<file path="config.mk">
export PLATFORM = ihp-sg13g2
export DESIGN_NAME = wb_spiflash
export DESIGN_NICKNAME = d
export VERILOG_FILES = /design/src/rtl/wb_spiflash.sv
export SDC_FILE = /design/constraint.sdc
export NUM_CORES = 1
export LEC_CHECK = 0
export BUFFER_PORTS_ARGS = -buffer_cell sg13g2_buf_2
export CAP_MARGIN = 30
export CELL_PAD_IN_SITES_DETAIL_PLACEMENT = 1
export CELL_PAD_IN_SITES_GLOBAL_PLACEMENT = 1
export CORE_MARGIN = 35
export CORE_UTILIZATION = 46
export CTS_CLUSTER_DIAMETER = 60
export DETAILED_ROUTE_END_ITERATION = 12
export PLACE_DENSITY_LB_ADDON = 0.1
export SYNTH_ARGS = -nofsm -noshare
export SYNTH_HDL_FRONTEND = slang
export SYNTH_SLANG_ARGS = --single-unit
</file>
<file path="constraint.sdc">
create_clock -name clk -period 3 [get_ports clk]
set_clock_uncertainty 0.1 [all_clocks]
set_input_delay 0.3 -clock clk [delete_from_list [all_inputs] [get_ports clk]]
set_output_delay 0.3 -clock clk [all_outputs]
set_load 0.05 [all_outputs]
</file>
<file path="src/rtl/wb_spiflash.sv">
// wb_spiflash: read-only Wishbone slave mapping an SPI NOR flash into the CPU address space.
// Each Wishbone read runs one READ (0x03) frame and returns one big-endian 32-bit word;
// writes are acknowledged without touching the flash.
//
// Handshake: a request is accepted when wb_cyc_i & wb_stb_i are high while wb_ack_o is low
// and the FSM is IDLE. wb_ack_o is a single-cycle pulse; a read whose master drops cyc/stb
// before the frame finishes completes on the SPI side but is neither acked nor stored.
//
// Ports:
//   clk, reset            system clock, asynchronous active-high reset
//   wb_adr_i [31:0]       byte address, bits [23:2] form the frame address
//   wb_dat_i [31:0]       write data (ignored)
//   wb_dat_o [31:0]       read data, held until the next completed read
//   wb_sel_i [3:0]        byte select (ignored)
//   wb_stb_i, wb_cyc_i    Wishbone strobe / cycle
//   wb_we_i               write enable
//   wb_ack_o              acknowledge pulse
//   spi_sck, spi_cs_n     SPI mode-0 clock and active-low chip select
//   spi_mosi, spi_miso    SPI data out / in
module wb_spiflash #(
    parameter int clk_div   = 2,   // SCK half-period in clk cycles (1..255)
    parameter int cs_gap    = 4,   // minimum cs_n high time between frames (1..255)
    parameter int adr_width = 24   // flash address bits carried in the frame
) (
    input  logic        clk,
    input  logic        reset,
    input  logic [31:0] wb_adr_i,
    input  logic [31:0] wb_dat_i,
    output logic [31:0] wb_dat_o,
    input  logic [3:0]  wb_sel_i,
    input  logic        wb_stb_i,
    input  logic        wb_cyc_i,
    input  logic        wb_we_i,
    output logic        wb_ack_o,
    output logic        spi_sck,
    output logic        spi_cs_n,
    output logic        spi_mosi,
    input  logic        spi_miso
);

    typedef enum logic [2:0] {
        IDLE,
        SETUP,
        SHIFT,
        DONE,
        GAP
    } state_t;

    localparam logic [7:0] DIV_LAST = 8'(clk_div - 1);
    localparam logic [7:0] GAP_LAST = 8'(cs_gap - 1);

    state_t      state_q, state_d;
    logic [7:0]  div_q,   div_d;     // clk cycles spent in current phase
    logic [5:0]  bit_q,   bit_d;     // index of the bit sampled on the last SCK rise
    logic        sck_q,   sck_d;
    logic        cs_n_q,  cs_n_d;
    logic        ack_q,   ack_d;
    logic [63:0] tx_q,    tx_d;
    logic [31:0] rx_q,    rx_d;
    logic [31:0] dat_q,   dat_d;
    logic        req;

    // Write data, byte selects and address bits outside the frame are never used.
    logic unused_ok;
    assign unused_ok = ^{wb_dat_i, wb_sel_i, wb_adr_i[31:adr_width], wb_adr_i[1:0]};

    assign req      = wb_cyc_i & wb_stb_i;
    assign wb_dat_o = dat_q;
    assign wb_ack_o = ack_q;
    assign spi_sck  = sck_q;
    assign spi_cs_n = cs_n_q;
    // Command and address shift out MSB first; zeros fill in behind, so MOSI is 0 for the data phase.
    assign spi_mosi = tx_q[63];

    always_ff @(posedge clk or posedge reset) begin
        if (reset) begin
            state_q <= IDLE;
            div_q   <= '0;
            bit_q   <= '0;
            sck_q   <= 1'b0;
            cs_n_q  <= 1'b1;
            ack_q   <= 1'b0;
            tx_q    <= '0;
            rx_q    <= '0;
            dat_q   <= '0;
        end else begin
            state_q <= state_d;
            div_q   <= div_d;
            bit_q   <= bit_d;
            sck_q   <= sck_d;
            cs_n_q  <= cs_n_d;
            ack_q   <= ack_d;
            tx_q    <= tx_d;
            rx_q    <= rx_d;
            dat_q   <= dat_d;
        end
    end

    always_comb begin
        state_d = state_q;
        div_d   = div_q;
        bit_d   = bit_q;
        sck_d   = sck_q;
        cs_n_d  = cs_n_q;
        ack_d   = 1'b0;
        tx_d    = tx_q;
        rx_d    = rx_q;
        dat_d   = dat_q;

        case (state_q)
            IDLE: begin
                if (req && !ack_q) begin
                    if (wb_we_i) begin
                        ack_d = 1'b1;
                    end else begin
                        tx_d    = {8'h03, wb_adr_i[adr_width-1:2], 2'b00, 32'h0};
                        cs_n_d  = 1'b0;
                        div_d   = '0;
                        bit_d   = '0;
                        state_d = SETUP;
                    end
                end
            end

            SETUP: begin
                if (div_q == DIV_LAST) begin
                    // Leaving setup is the first SCK rise: sample bit 0.
                    div_d   = '0;
                    sck_d   = 1'b1;
                    rx_d    = {rx_q[30:0], spi_miso};
                    state_d = SHIFT;
                end else begin
                    div_d = div_q + 8'd1;
                end
            end

            SHIFT: begin
                if (div_q == DIV_LAST) begin
                    div_d = '0;
                    if (sck_q) begin
                        sck_d = 1'b0;
                        tx_d  = {tx_q[62:0], 1'b0};
                    end else if (bit_q == 6'd63) begin
                        // Low half of the 64th period is over: frame complete.
                        cs_n_d  = 1'b1;
                        state_d = DONE;
                        if (req) begin
                            dat_d = rx_q;
                            ack_d = 1'b1;
                        end
                    end else begin
                        sck_d = 1'b1;
                        rx_d  = {rx_q[30:0], spi_miso};
                        bit_d = bit_q + 6'd1;
                    end
                end else begin
                    div_d = div_q + 8'd1;
                end
            end

            DONE: begin
                div_d   = '0;
                state_d = GAP;
            end

            GAP: begin
                if (div_q == GAP_LAST) begin
                    div_d   = '0;
                    state_d = IDLE;
                end else begin
                    div_d = div_q + 8'd1;
                end
            end

            default: state_d = IDLE;
        endcase
    end

endmodule
</file>
# Word level (Yosys, flattened, before mapping)
# Cells that the tools add are included.
totals:
  input_bits: 74
  register_bits: 148
op_classes:
  add_sub_neg: 2
  reduce_logical: 15
  n_mux: 47
  bitwise_logic: 2
  n_eq_ne: 16
op_table:
  columns: ["operator", "n"]
  rows:
  - ["64-bit 2-to-1 mux", 4]
  - ["32-bit 2-to-1 mux", 4]
  - ["64-bit one-hot mux with 2 select lines", 1]
  - ["32-bit one-hot mux with 2 select lines", 1]
  - ["8-bit 2-to-1 mux", 4]
  - ["8-bit one-hot mux with 4 select lines", 1]
  - ["6-bit 2-to-1 mux", 5]
  - ["3-bit 2-to-1 mux", 7]
  - ["2-bit != test (second input constant)", 9]
  - ["1-bit 2-to-1 mux", 15]
  - ["3-bit one-hot mux with 5 select lines", 1]
  - ["5-bit AND reduction", 3]
  - ["6-bit one-hot mux with 2 select lines", 1]
  - ["6-bit AND reduction", 2]
  - ["8-bit by 1-bit adder with 8-bit output (second input constant)", 1]
  - ["8-bit by 1-bit == test with 1-bit output (second input constant)", 1]
  - ["8-bit by 2-bit == test with 1-bit output (second input constant)", 1]
  - ["7-bit AND reduction", 1]
  - ["6-bit by 1-bit adder with 6-bit output (second input constant)", 1]
  - ["3-bit by 2-bit == test with 1-bit output (second input constant)", 2]
  - ["6-bit == test (second input constant)", 1]
  - ["1-bit one-hot mux with 2 select lines", 3]
  - ["3-bit AND reduction", 2]
  - ["2-bit nonzero test", 2]
  - ["other kinds (9)", 9]

# Longest topological paths before layout
# Gate-level depths: netlist of run 1.
logic_depth:
  ltp_word: 6
  depth_mapped: 10
  ltp_nobuf: 5

# Least setup slack after synthesis of run 1
# Ideal clock, no wire load.
synth_timing:
  kind: "register to register"
  from: "register div_q[4]"
  to: "register dat_q[10], in the netlist wb_dat_o[10]"
  synth_period_minus_slack_ps: 1473
  path_slack_ps: 1527
  path_stages_with_launch: 10
  t_required_ps: 2777
  arrival_time_ps: 1249
  path_cell_list: "dfrbpq_1 -> buf_8 -> nor4_2 -> nand4_1 -> buf_4 -> nor2_2 -> and4_1 -> buf_8 -> buf_16 -> mux2_1"
synth_between:
  elab_chain_len: 2
synth_rtl:
  columns: ["item", "line_no", "rtl"]
  rows:
  - ["start, declared", "53", "logic [7:0] div_q, div_d;"]
  - ["start signal, assigned", "88", "div_q <= div_d;"]
  - ["8-bit by 1-bit == test with 1-bit output", "138", "if (div_q == DIV_LAST) begin"]
  - ["5-bit AND reduction (no line)", null, null]
  - ["end signal, assigned", "95", "dat_q <= dat_d;"]
  - ["end, declared", "60", "logic [31:0] dat_q, dat_d;"]
# No other way between the ends.
# A chain may end at the register's enable or synchronous reset.

# Worst setup path after layout of run 1
layout_timing:
  from: "register div_q[4]"
  to: "register dat_q[27], in the netlist wb_dat_o[27]"
# Same word-level chain as after synthesis.

==> results of run 1 <==
[path summary, 6_finish.rpt]
kind | to | slack (ns) | depth (start not counted)
min | rx_q[0] | 0.04 | 2
min in group asynchronous | wb_dat_o[31] | 0.18 | 2
max | wb_dat_o[27] | 0.90 | 7
min reg2reg | tx_q[56] | 0.19 | 2
max in group asynchronous | div_q[1] | 1.81 | 5
max reg2reg | wb_dat_o[27] | 0.90 | 7
[state kept, by name, summed over array words and instances (netlist names)]
name / count
wb_dat_o: 32
state_q: 3
bit_q: 6
spi_sck: 1
div_q: 8
tx_q: 30
wb_ack_o: 1
rx_q: 32
spi_cs_n: 1
[final cells by class]
cell class	instances	area [um2]
clock buffer	49	1500
multi-input combinational	248	3350
clock inverter	14	76.2
inverter	20	109
timing repair buffer	106	894
fill	1164	8490
sequential	114	5580
[cell families after synthesis]
kind of cell | synth area share
flops | 0.590
mux | 0.206
buf+inv | 0.0573
simple gates | 0.0808
xor+xnor | 0.00766
compound gates | 0.0591
[critical path, delay by kind of cell (launching register included)]
| family | cells | cell delay (ns) |
|---|---|---|
| and+or+nand+nor | 4 | 1.02 |
| buffers and inverters | 2 | 0.43 |
| DFF | 1 | 0.23 |
| muxes | 1 | 0.21 |
[where the power goes]
part	internal (mW)	switching [mW]
clock	1.59	0.619
combinational	0.0212	0.0313
sequential	2.04	0.00166
total	3.65	0.652
[routing by layer]
metal   global-route usage  wire, um  vias up  share of wire
Metal1                   -         -     1829              -
Metal2               0.128      9470     1666           0.55
Metal3              0.0816      7700       27           0.44
Metal4                   0       142        0         0.0082
Metal5                   0         0        -              0
[cell usage in the layout (no fill, tap or decap)]
cell type  Yosys  routed
nand4_1        3       3
a21oi_1       11      11
nor2b_1        4       4
nor4_2         2       2
o21ai_1       19      19
nor2_2         1       1
nand3_1        9       9
mux2_1       104     104
and4_1         4       4
or2_1          3       3
buf_16         3      16
buf_4          7       1
nand3b_1       1       1
buf_8          2      33
nor3_1         6       6
nand2_1       19      19
and2_1         2       2
or4_1          2       2
xnor2_1        4       4
a21oi_2        2       2
nor2_1        16      16
a221oi_1       4       4
mux2_2         3       3
dfrbpq_1     114     114
inv_1         20      34
a21o_1         3       3
buf_2          6      65
xor2_1         1       1
nor2b_2        1       1
and3_1         2       2
nor4_1         3       3
buf_1         13      40
nand2b_1       4       4
a22oi_1       15      15
==> impl_metrics.ini, run 1 <==
[placement]
dp_hpwl_um = 12700
placed_cells = 488
portBuffers = 63
dpl-instance-area_mm2 = 0.00993
gp_congestion = 0.515
post-place-ws_ns = 0.913

[logic_synthesis]
synth_seq_cells = 114
synthesis.area_mm2 = 0.00947
synth_area_per_cell_um2 = 22.9
synth_cell_type_count = 34
synth.most_common_cell = dfrbpq_1
synthFlopType = dfrbpq_1
synthTopCellsByCount = dfrbpq_1 (114), mux2_1 (104), inv_1 (20)
synth_area_leader_cell = dfrbpq_1
synth_nets = 487
ys_seq_area_frac = 0.590
syn_inst = 413
synth_warnings = 1
netlist.area_leader.share = 0.590
synthTopCellsByArea = dfrbpq_1 (59%), mux2_1 (20%), o21ai_1 (1.8%)

[clocking]
clock_latency_ns = 0.36
cts_resized = 0
clock-sinks = 114
cts_tree = done
clockBufferDepth = 3
cts_buffers = 49
cts_setup_buffers = 0
hold_buffers = 0
clkTransAtPathRegs_ns = 0.03
ctsHtreeMaxLevel = 5
root_buffer = buf_8

[critical_path]
critPathMaxFanout = 8
slowest_stage = and4_1
crit_path_max_incr_delay_ns = 0.34
worstSetupStartpoint = div_q[4]
cp.required_ns = 3.14
crit_path_start_kind = flop
setup.worst_path.class = reg2reg
crit_path_end_kind = flop
cp_cell_sequence = nor4_2 > nand4_1 > nor2_2 > and4_1 > buf_4 > buf_1 > mux2_1
r2r_start = div_q[4]
arrival_ns = 2.25

[floorplan]
core_region_area_mm2 = 0.0200
die_h_um = 214
ios = 110
die_w_um = 214
design.die.area_mm2 = 0.0456
initial_utilization = 0.474
row_count = 37
tapCellCount = 0

[hold_path]
hold_path.class = in2reg
worstHoldStart = spi_miso

[routing]
viasPerCell = 6.39
drtPass1Iterations = 4
post-route-drc-count = 0
antenna_left = 0
wirelength_um = 17300
vias = 3522
drt_iter0_markers = 119
wl_per_cell_um = 31.4

[power_and_ir_drop]
leakagePower_nw = 574
power_mw = 4.31
ir_drop_mv = 3.36
power.density_mw_per_mm2 = 374

[sta]
final_hold_viol_count = 0
setup_viol = 0
slew_viol_final = 0
fin_crit_ns = 2.10
max_freq_mhz = 475
tightest_slew_ns = 0.448
finalSetupTns_ns = 0
fin_crit_sh = 0.702
hold_slack_ns = 0.0365
maxSlewHeadroom = 0.821
fanout_violations = 1
fin_ws_ns = 0.895
grt_setup_unrepaired = false

[run]
max_cap_violations = 0

[global_routing]
antenna_found_initial = 0
overflow = 0
grt_pass1_vias = 3909
grt_pass1_wl_um = 26900
grt_max_degree = 17
grt_usage = 0.0511

[final_layout]
post-route-util = 0.576
drive_above_1_share = 0.225
area_growth_pct = 21.5
layout.cells.non_filler = 551
nets = 613
antenna_cells = 0
final_area_mm2 = 0.0115

[outcome]
status = finished with violations
violations = max-fanout violations
(Power assumes the default switching activity.)
==> run 2, diff against run 1 <==
CORE_UTILIZATION = 41   (was 46)
clock period = 1.9 ns   (was 3 ns; I/O delays follow)
==> run 2 against run 1 <==
Effect of this change: the run still ends with max-fanout violations unresolved; sequential power increased by 58%; via count increased by 1.3%; sequential cell count stayed put; core utilization is 3.8 points lower; worst hold slack got worse by 0.021 ns; cell area increased by 4.4%; critical path type unchanged; combinational power grew 110%; largest cell class unchanged; clock-buffer cell count did not move; non-clock buffer count grew 34.
==> impl_metrics.ini, run 2 (same netlist as run 1, synthesis figures left out) <==
[critical_path]
regToRegEndpoint = tx_q[48]
crit_path_start_kind = flop
cp-endpoint = tx_q[48]
worst-path-buf-inv = 2
cp.depth = 6
crit_family = compound AO/OA/AOI/OAI gates
arrival_ns = 1.85
cp.required_ns = 2.05
setup.worst_path.class = reg2reg
slowest_stage = o21ai_1
worstSetupStartpoint = div_q[6]
r2r_slack_ns = 0.19
crit_path_max_incr_delay_ns = 0.44
r2r_start = div_q[6]
crit_path_end_kind = flop
cp_cell_sequence = nor2_1 > nand4_1 > buf_1 > o21ai_1 > buf_8 > mux2_1
critPathMaxFanout = 8
r2r_cells = 6

[routing]
wirelength_um = 18000
drtPass1Iterations = 4
viasPerCell = 6.10
drt_iter0_markers = 84
post-route-drc-count = 0
wl_per_cell_um = 30.8
vias = 3567
antenna_left = 0

[placement]
portBuffers = 63
gp_congestion = 0.504
post-place-ws_ns = 0.171
dp_hpwl_um = 12700
dpl-instance-area_mm2 = 0.0101
placed_cells = 499

[floorplan]
initial_utilization = 0.424
tapCellCount = 0
core_region_area_mm2 = 0.0224
design.die.area_mm2 = 0.0493
die_w_um = 222
row_count = 39
ios = 110
die_h_um = 222

[power_and_ir_drop]
p_int_mw = 5.80
power_mw = 6.83
sw_frac_of_total = 0.151
p_sw_mw = 1.03
ir_drop_mv = 14.9
p_comb_frac = 0.016
p_seq_frac = 0.473
leakagePower_nw = 703
clkPwrFrac = 0.511
power.density_mw_per_mm2 = 568

[global_routing]
antenna_found_initial = 0
grt_max_degree = 17
grt_pass1_wl_um = 28100
grt_usage = 0.0502
overflow = 0
grt_pass1_vias = 4096

[sta]
final_hold_viol_count = 0
hold_slack_ns = 0.0154
fin_crit_sh = 0.899
fin_ws_ns = 0.193
finalSetupTns_ns = 0
fanout_violations = 1
setup_viol = 0
tightest_slew_ns = 0.502
grt_setup_unrepaired = false
fin_crit_ns = 1.71
maxSlewHeadroom = 0.800
max_freq_mhz = 586
slew_viol_final = 0

[final_layout]
post-route-util = 0.538
final_cell_mix = dfrbpq_1 (114), mux2_1 (104), buf_2 (70), buf_1 (44), buf_8 (36)
area_growth_pct = 26.9
layout.cells.non_filler = 585
drive_above_1_share = 0.226
antenna_cells = 0
nets = 647
final_common_cell = dfrbpq_1
final_area_mm2 = 0.0120

[clocking]
clockBufferDepth = 3
cts_setup_buffers = 0
clock-sinks = 114
cts_buffers = 49
root_buffer = buf_8
cts_resized = 0
hold_buffers = 23
clock_latency_ns = 0.37
clkTransAtPathRegs_ns = 0.02
cts_tree = done
ctsHtreeMaxLevel = 5

[outcome]
violations = max-fanout violations
status = finished with violations

[run]
max_cap_violations = 0

[hold_path]
hold_path.class = in2reg
worstHoldStart = wb_adr_i[10]
-- run 2: changes by cell type in the layout (fill, tap and decap cells not counted), sizes merged --
| cell | delta |
|---|---|
| dlygate4sd3 | +23 |
| buf | +11 |
-- run 2: layer usage --
metal   global-route usage  vias up  wire length (um)  share of wire
Metal2               0.125     1650              9990           0.56
Metal5                   0        -                 0              0
Metal1                   -     1903                 -              -
Metal3              0.0805       14              7910           0.44
Metal4                   0        0                92         0.0051
-- run 2: worst min path at each step --
stage | cells after the start | slack [ns] | to
detailed placement | 2 | 0.19 | bit_q[5]
global route | 3 | 0.01 | tx_q[42]
global placement | 2 | 0.18 | bit_q[5]
floorplan | 2 | 0.16 | bit_q[5]
CTS | 3 | 0.0004 | tx_q[42]
finish | 3 | 0.02 | tx_q[42]
-- run 2: area by class of cell --
| type | count | area (um2) |
|---|---|---|
| clock buffer | 49 | 1500 |
| fill | 1317 | 10300 |
| sequential | 114 | 5580 |
| clock inverter | 14 | 76.2 |
| timing repair buffer | 140 | 1400 |
| multi-input combinational | 248 | 3350 |
| inverter | 20 | 111 |
-- run 2: power by group through the flow --
stage	sequential (mW)	combinational, mW	clock, mW
finish	3.23	0.112	3.49
detailed placement	3.25	0.0836	0
global placement	3.25	0.0824	0
CTS	3.23	0.113	3.54
global route	3.23	0.122	3.69
floorplan	3.26	0.0446	0
-- run 2: tightest hold or removal path, stage by stage --
cell	delay, ns
buf_2	0.05
mux2_1	0.09
mux2_1	0.09
==> run 3, diff against run 2 <==
ABC_AREA = 1   (was unset)
CORE_UTILIZATION = 40   (was 41)
REMOVE_ABC_BUFFERS = 1   (was unset)
==> run 3 against run 2 <==
Effect of this change: the flow still finishes with violations (max-fanout violations); fmax is 0.76% lower; clock-buffer cell count unchanged; final cell count increased by 34%; synthesized cell count grew 44%; via count rose by 21%; sequential cell count did not move.
==> impl_metrics.ini, run 3 <==
[placement]
placed_cells = 695
dpl-instance-area_mm2 = 0.0104
dp_hpwl_um = 14000
gp_congestion = 0.491
portBuffers = 63

[routing]
viasPerCell = 5.48
vias = 4307
drt_iter0_markers = 136
wl_per_cell_um = 24.1
drtPass1Iterations = 4
wirelength_um = 18900
post-route-drc-count = 0
antenna_left = 0

[critical_path]
arrival_ns = 1.87
cp.required_ns = 2.05
r2r_slack_ns = 0.18
r2r_start = bit_q[0]
setup.worst_path.class = reg2reg
regToRegEndpoint = wb_ack_o
r2r_cells = 9
crit_path_end_kind = flop
crit_path_start_kind = flop
critPathMaxFanout = 8

[global_routing]
grt_usage = 0.0509
antenna_found_initial = 0
grt_pass1_wl_um = 30600
overflow = 0
grt_pass1_vias = 4673
grt_max_degree = 17

[logic_synthesis]
synth_compound_area_frac = 0.0886
synth_area_leader_cell = dfrbpq_1
netlist.area_leader.share = 0.575
syn_inst = 595
synthFlopType = dfrbpq_1
synth.most_common_cell = nand2_1
synth.area.mux_share = 0
synth_area_per_cell_um2 = 16.3
synth_seq_cells = 114
synthXorXnorAreaFrac = 0
synth-simple-area-share = 0.257
synthTopCellsByArea = dfrbpq_1 (58%), nand2_1 (12%), o21ai_1 (7.9%)
ys_seq_area_frac = 0.575
synthesis.area_mm2 = 0.00971
synth_warnings = 1
synthTopCellsByCount = nand2_1 (164), dfrbpq_1 (114), o21ai_1 (85)
synth_cell_type_count = 23
synth_comb_area_leader = simple AND/OR/NAND/NOR gates

[final_layout]
drive_above_1_share = 0.225
final_cell_mix = nand2_1 (164), dfrbpq_1 (114), o21ai_1 (85), buf_2 (76), inv_1 (68)
layout.cells.non_filler = 786
final_area_mm2 = 0.0124
multi_input_area_mm2 = 0.00335
nets = 848
area_growth_pct = 28.1
fill_cells = 1566
final-seq-area_mm2 = 0.00558
final_common_cell = nand2_1
antenna_cells = 0

[clocking]
clockBufferDepth = 3
ctsHtreeMaxLevel = 5
root_buffer = buf_8
clock-sinks = 114
cts_resized = 0
clkTransAtPathRegs_ns = 0.02
cts_tree = done
cts_buffers = 49
clock_latency_ns = 0.37

[floorplan]
ios = 110
core_region_area_mm2 = 0.0235
design.die.area_mm2 = 0.0510
die_h_um = 226
tapCellCount = 0
die_w_um = 226
row_count = 40
initial_utilization = 0.413

[sta]
fanout_violations = 1
final_hold_viol_count = 0
max_freq_mhz = 581
hold_slack_ns = 0.105
fin_crit_sh = 0.905
slew_viol_final = 0
tightest_slew_ns = 0.245
grt_setup_unrepaired = false
setup_viol = 0
maxSlewHeadroom = 0.902
fin_crit_ns = 1.72

[power_and_ir_drop]
leakagePower_nw = 708
power.density_mw_per_mm2 = 724
power_mw = 9.00
ir_drop_mv = 11.4

[hold_path]
worstHoldEndpoint = tx_q[34]
min_path_cells = 5
worstHoldStart = wb_cyc_i
hold_path.class = in2reg

[outcome]
violations = max-fanout violations
status = finished with violations

[run]
max_cap_violations = 0
[run 3: changes by cell type in the layout (fill, tap and decap cells not counted), moves of 14 or more]
cell      previous run  this run
o21ai_1             19        85
inv_1               33        68
nand2b_1             4        25
nand2_2              0        33
mux2_1             104         0
nand3_1              9        38
a22oi_1             15         1
nand2_1             19       164
[run 3: how the worst max path moves through the flow]
| stage | from | to | slack, ns | depth (start not counted) |
|---|---|---|---|---|
| after floorplan | state_q[1] | wb_dat_o[0] | -1.19 | 6 |
| after global placement | state_q[2] | tx_q[37] | 0.27 | 9 |
| after detailed placement | state_q[1] | rx_q[16] | 0.22 | 9 |
| after CTS | state_q[1] | wb_ack_o | 0.13 | 9 |
| after global routing | bit_q[0] | wb_ack_o | 0.03 | 9 |
| final | bit_q[0] | wb_ack_o | 0.18 | 9 |
[run 3: routing by layer]
layer / share of wire / wire [um] / track usage
Metal2: 0.59 / 11100 / 0.133
Metal3: 0.41 / 7770 / 0.0764
Metal4: 0.0040 / 76 / 0
Metal5: 0 / 0 / 0
[run 3: power by group]
group | total [mW] | internal (mW) | switching [mW]
Clock | 3.49 | 2.51 | 0.982
Sequential | 4.03 | 3.86 | 0.171
Combinational | 1.47 | 0.572 | 0.901
[run 3: area by class of cell]
cell class | instances | share of cell area
clock buffer | 49 | 0.121
clock inverter | 14 | 0.00613
timing repair buffer | 158 | 0.129
multi-input combinational | 395 | 0.270
sequential | 114 | 0.449
inverter | 56 | 0.0248
[run 3: logic make-up (layout without fill, tap and decap cells)]
logic type	count (synthesis)	count (layout)
buffers and inverters	86	277
AOI/OAI and AO/OA	94	94
and+or+nand+nor	301	301
DFF	114	114
[run 3: worst max-delay path: stages, from the launching register on]
cell,delay [ns]
dfrbpq_1,0.21
nand3_1,0.15
nor2b_2,0.13
nand2_2,0.08
nor2b_2,0.11
nand3_1,0.13
buf_4,0.14
buf_1,0.11
o21ai_1,0.05
dlygate4sd3_1,0.39
[run 3: what timing repair did]
action	4_1_cts	5_1_grt
hold buffers	25	0
hold endpoints to repair	24	0
setup buffers	0	3
setup endpoints to repair	0	1
[run 3: stage by stage]
stage | utilization | setup TNS [ns] | worst slack [ns]
3_5_place_dp | 0.443 | 0 | 0.221
2_1_floorplan | - | -138.61 | -1.19
6_report | 0.529 | 0 | 0.180
4_1_cts | 0.528 | 0 | 0.126
3_3_place_gp | 0.443 | 0 | 0.275
5_1_grt | 0.529 | 0 | 0.0278
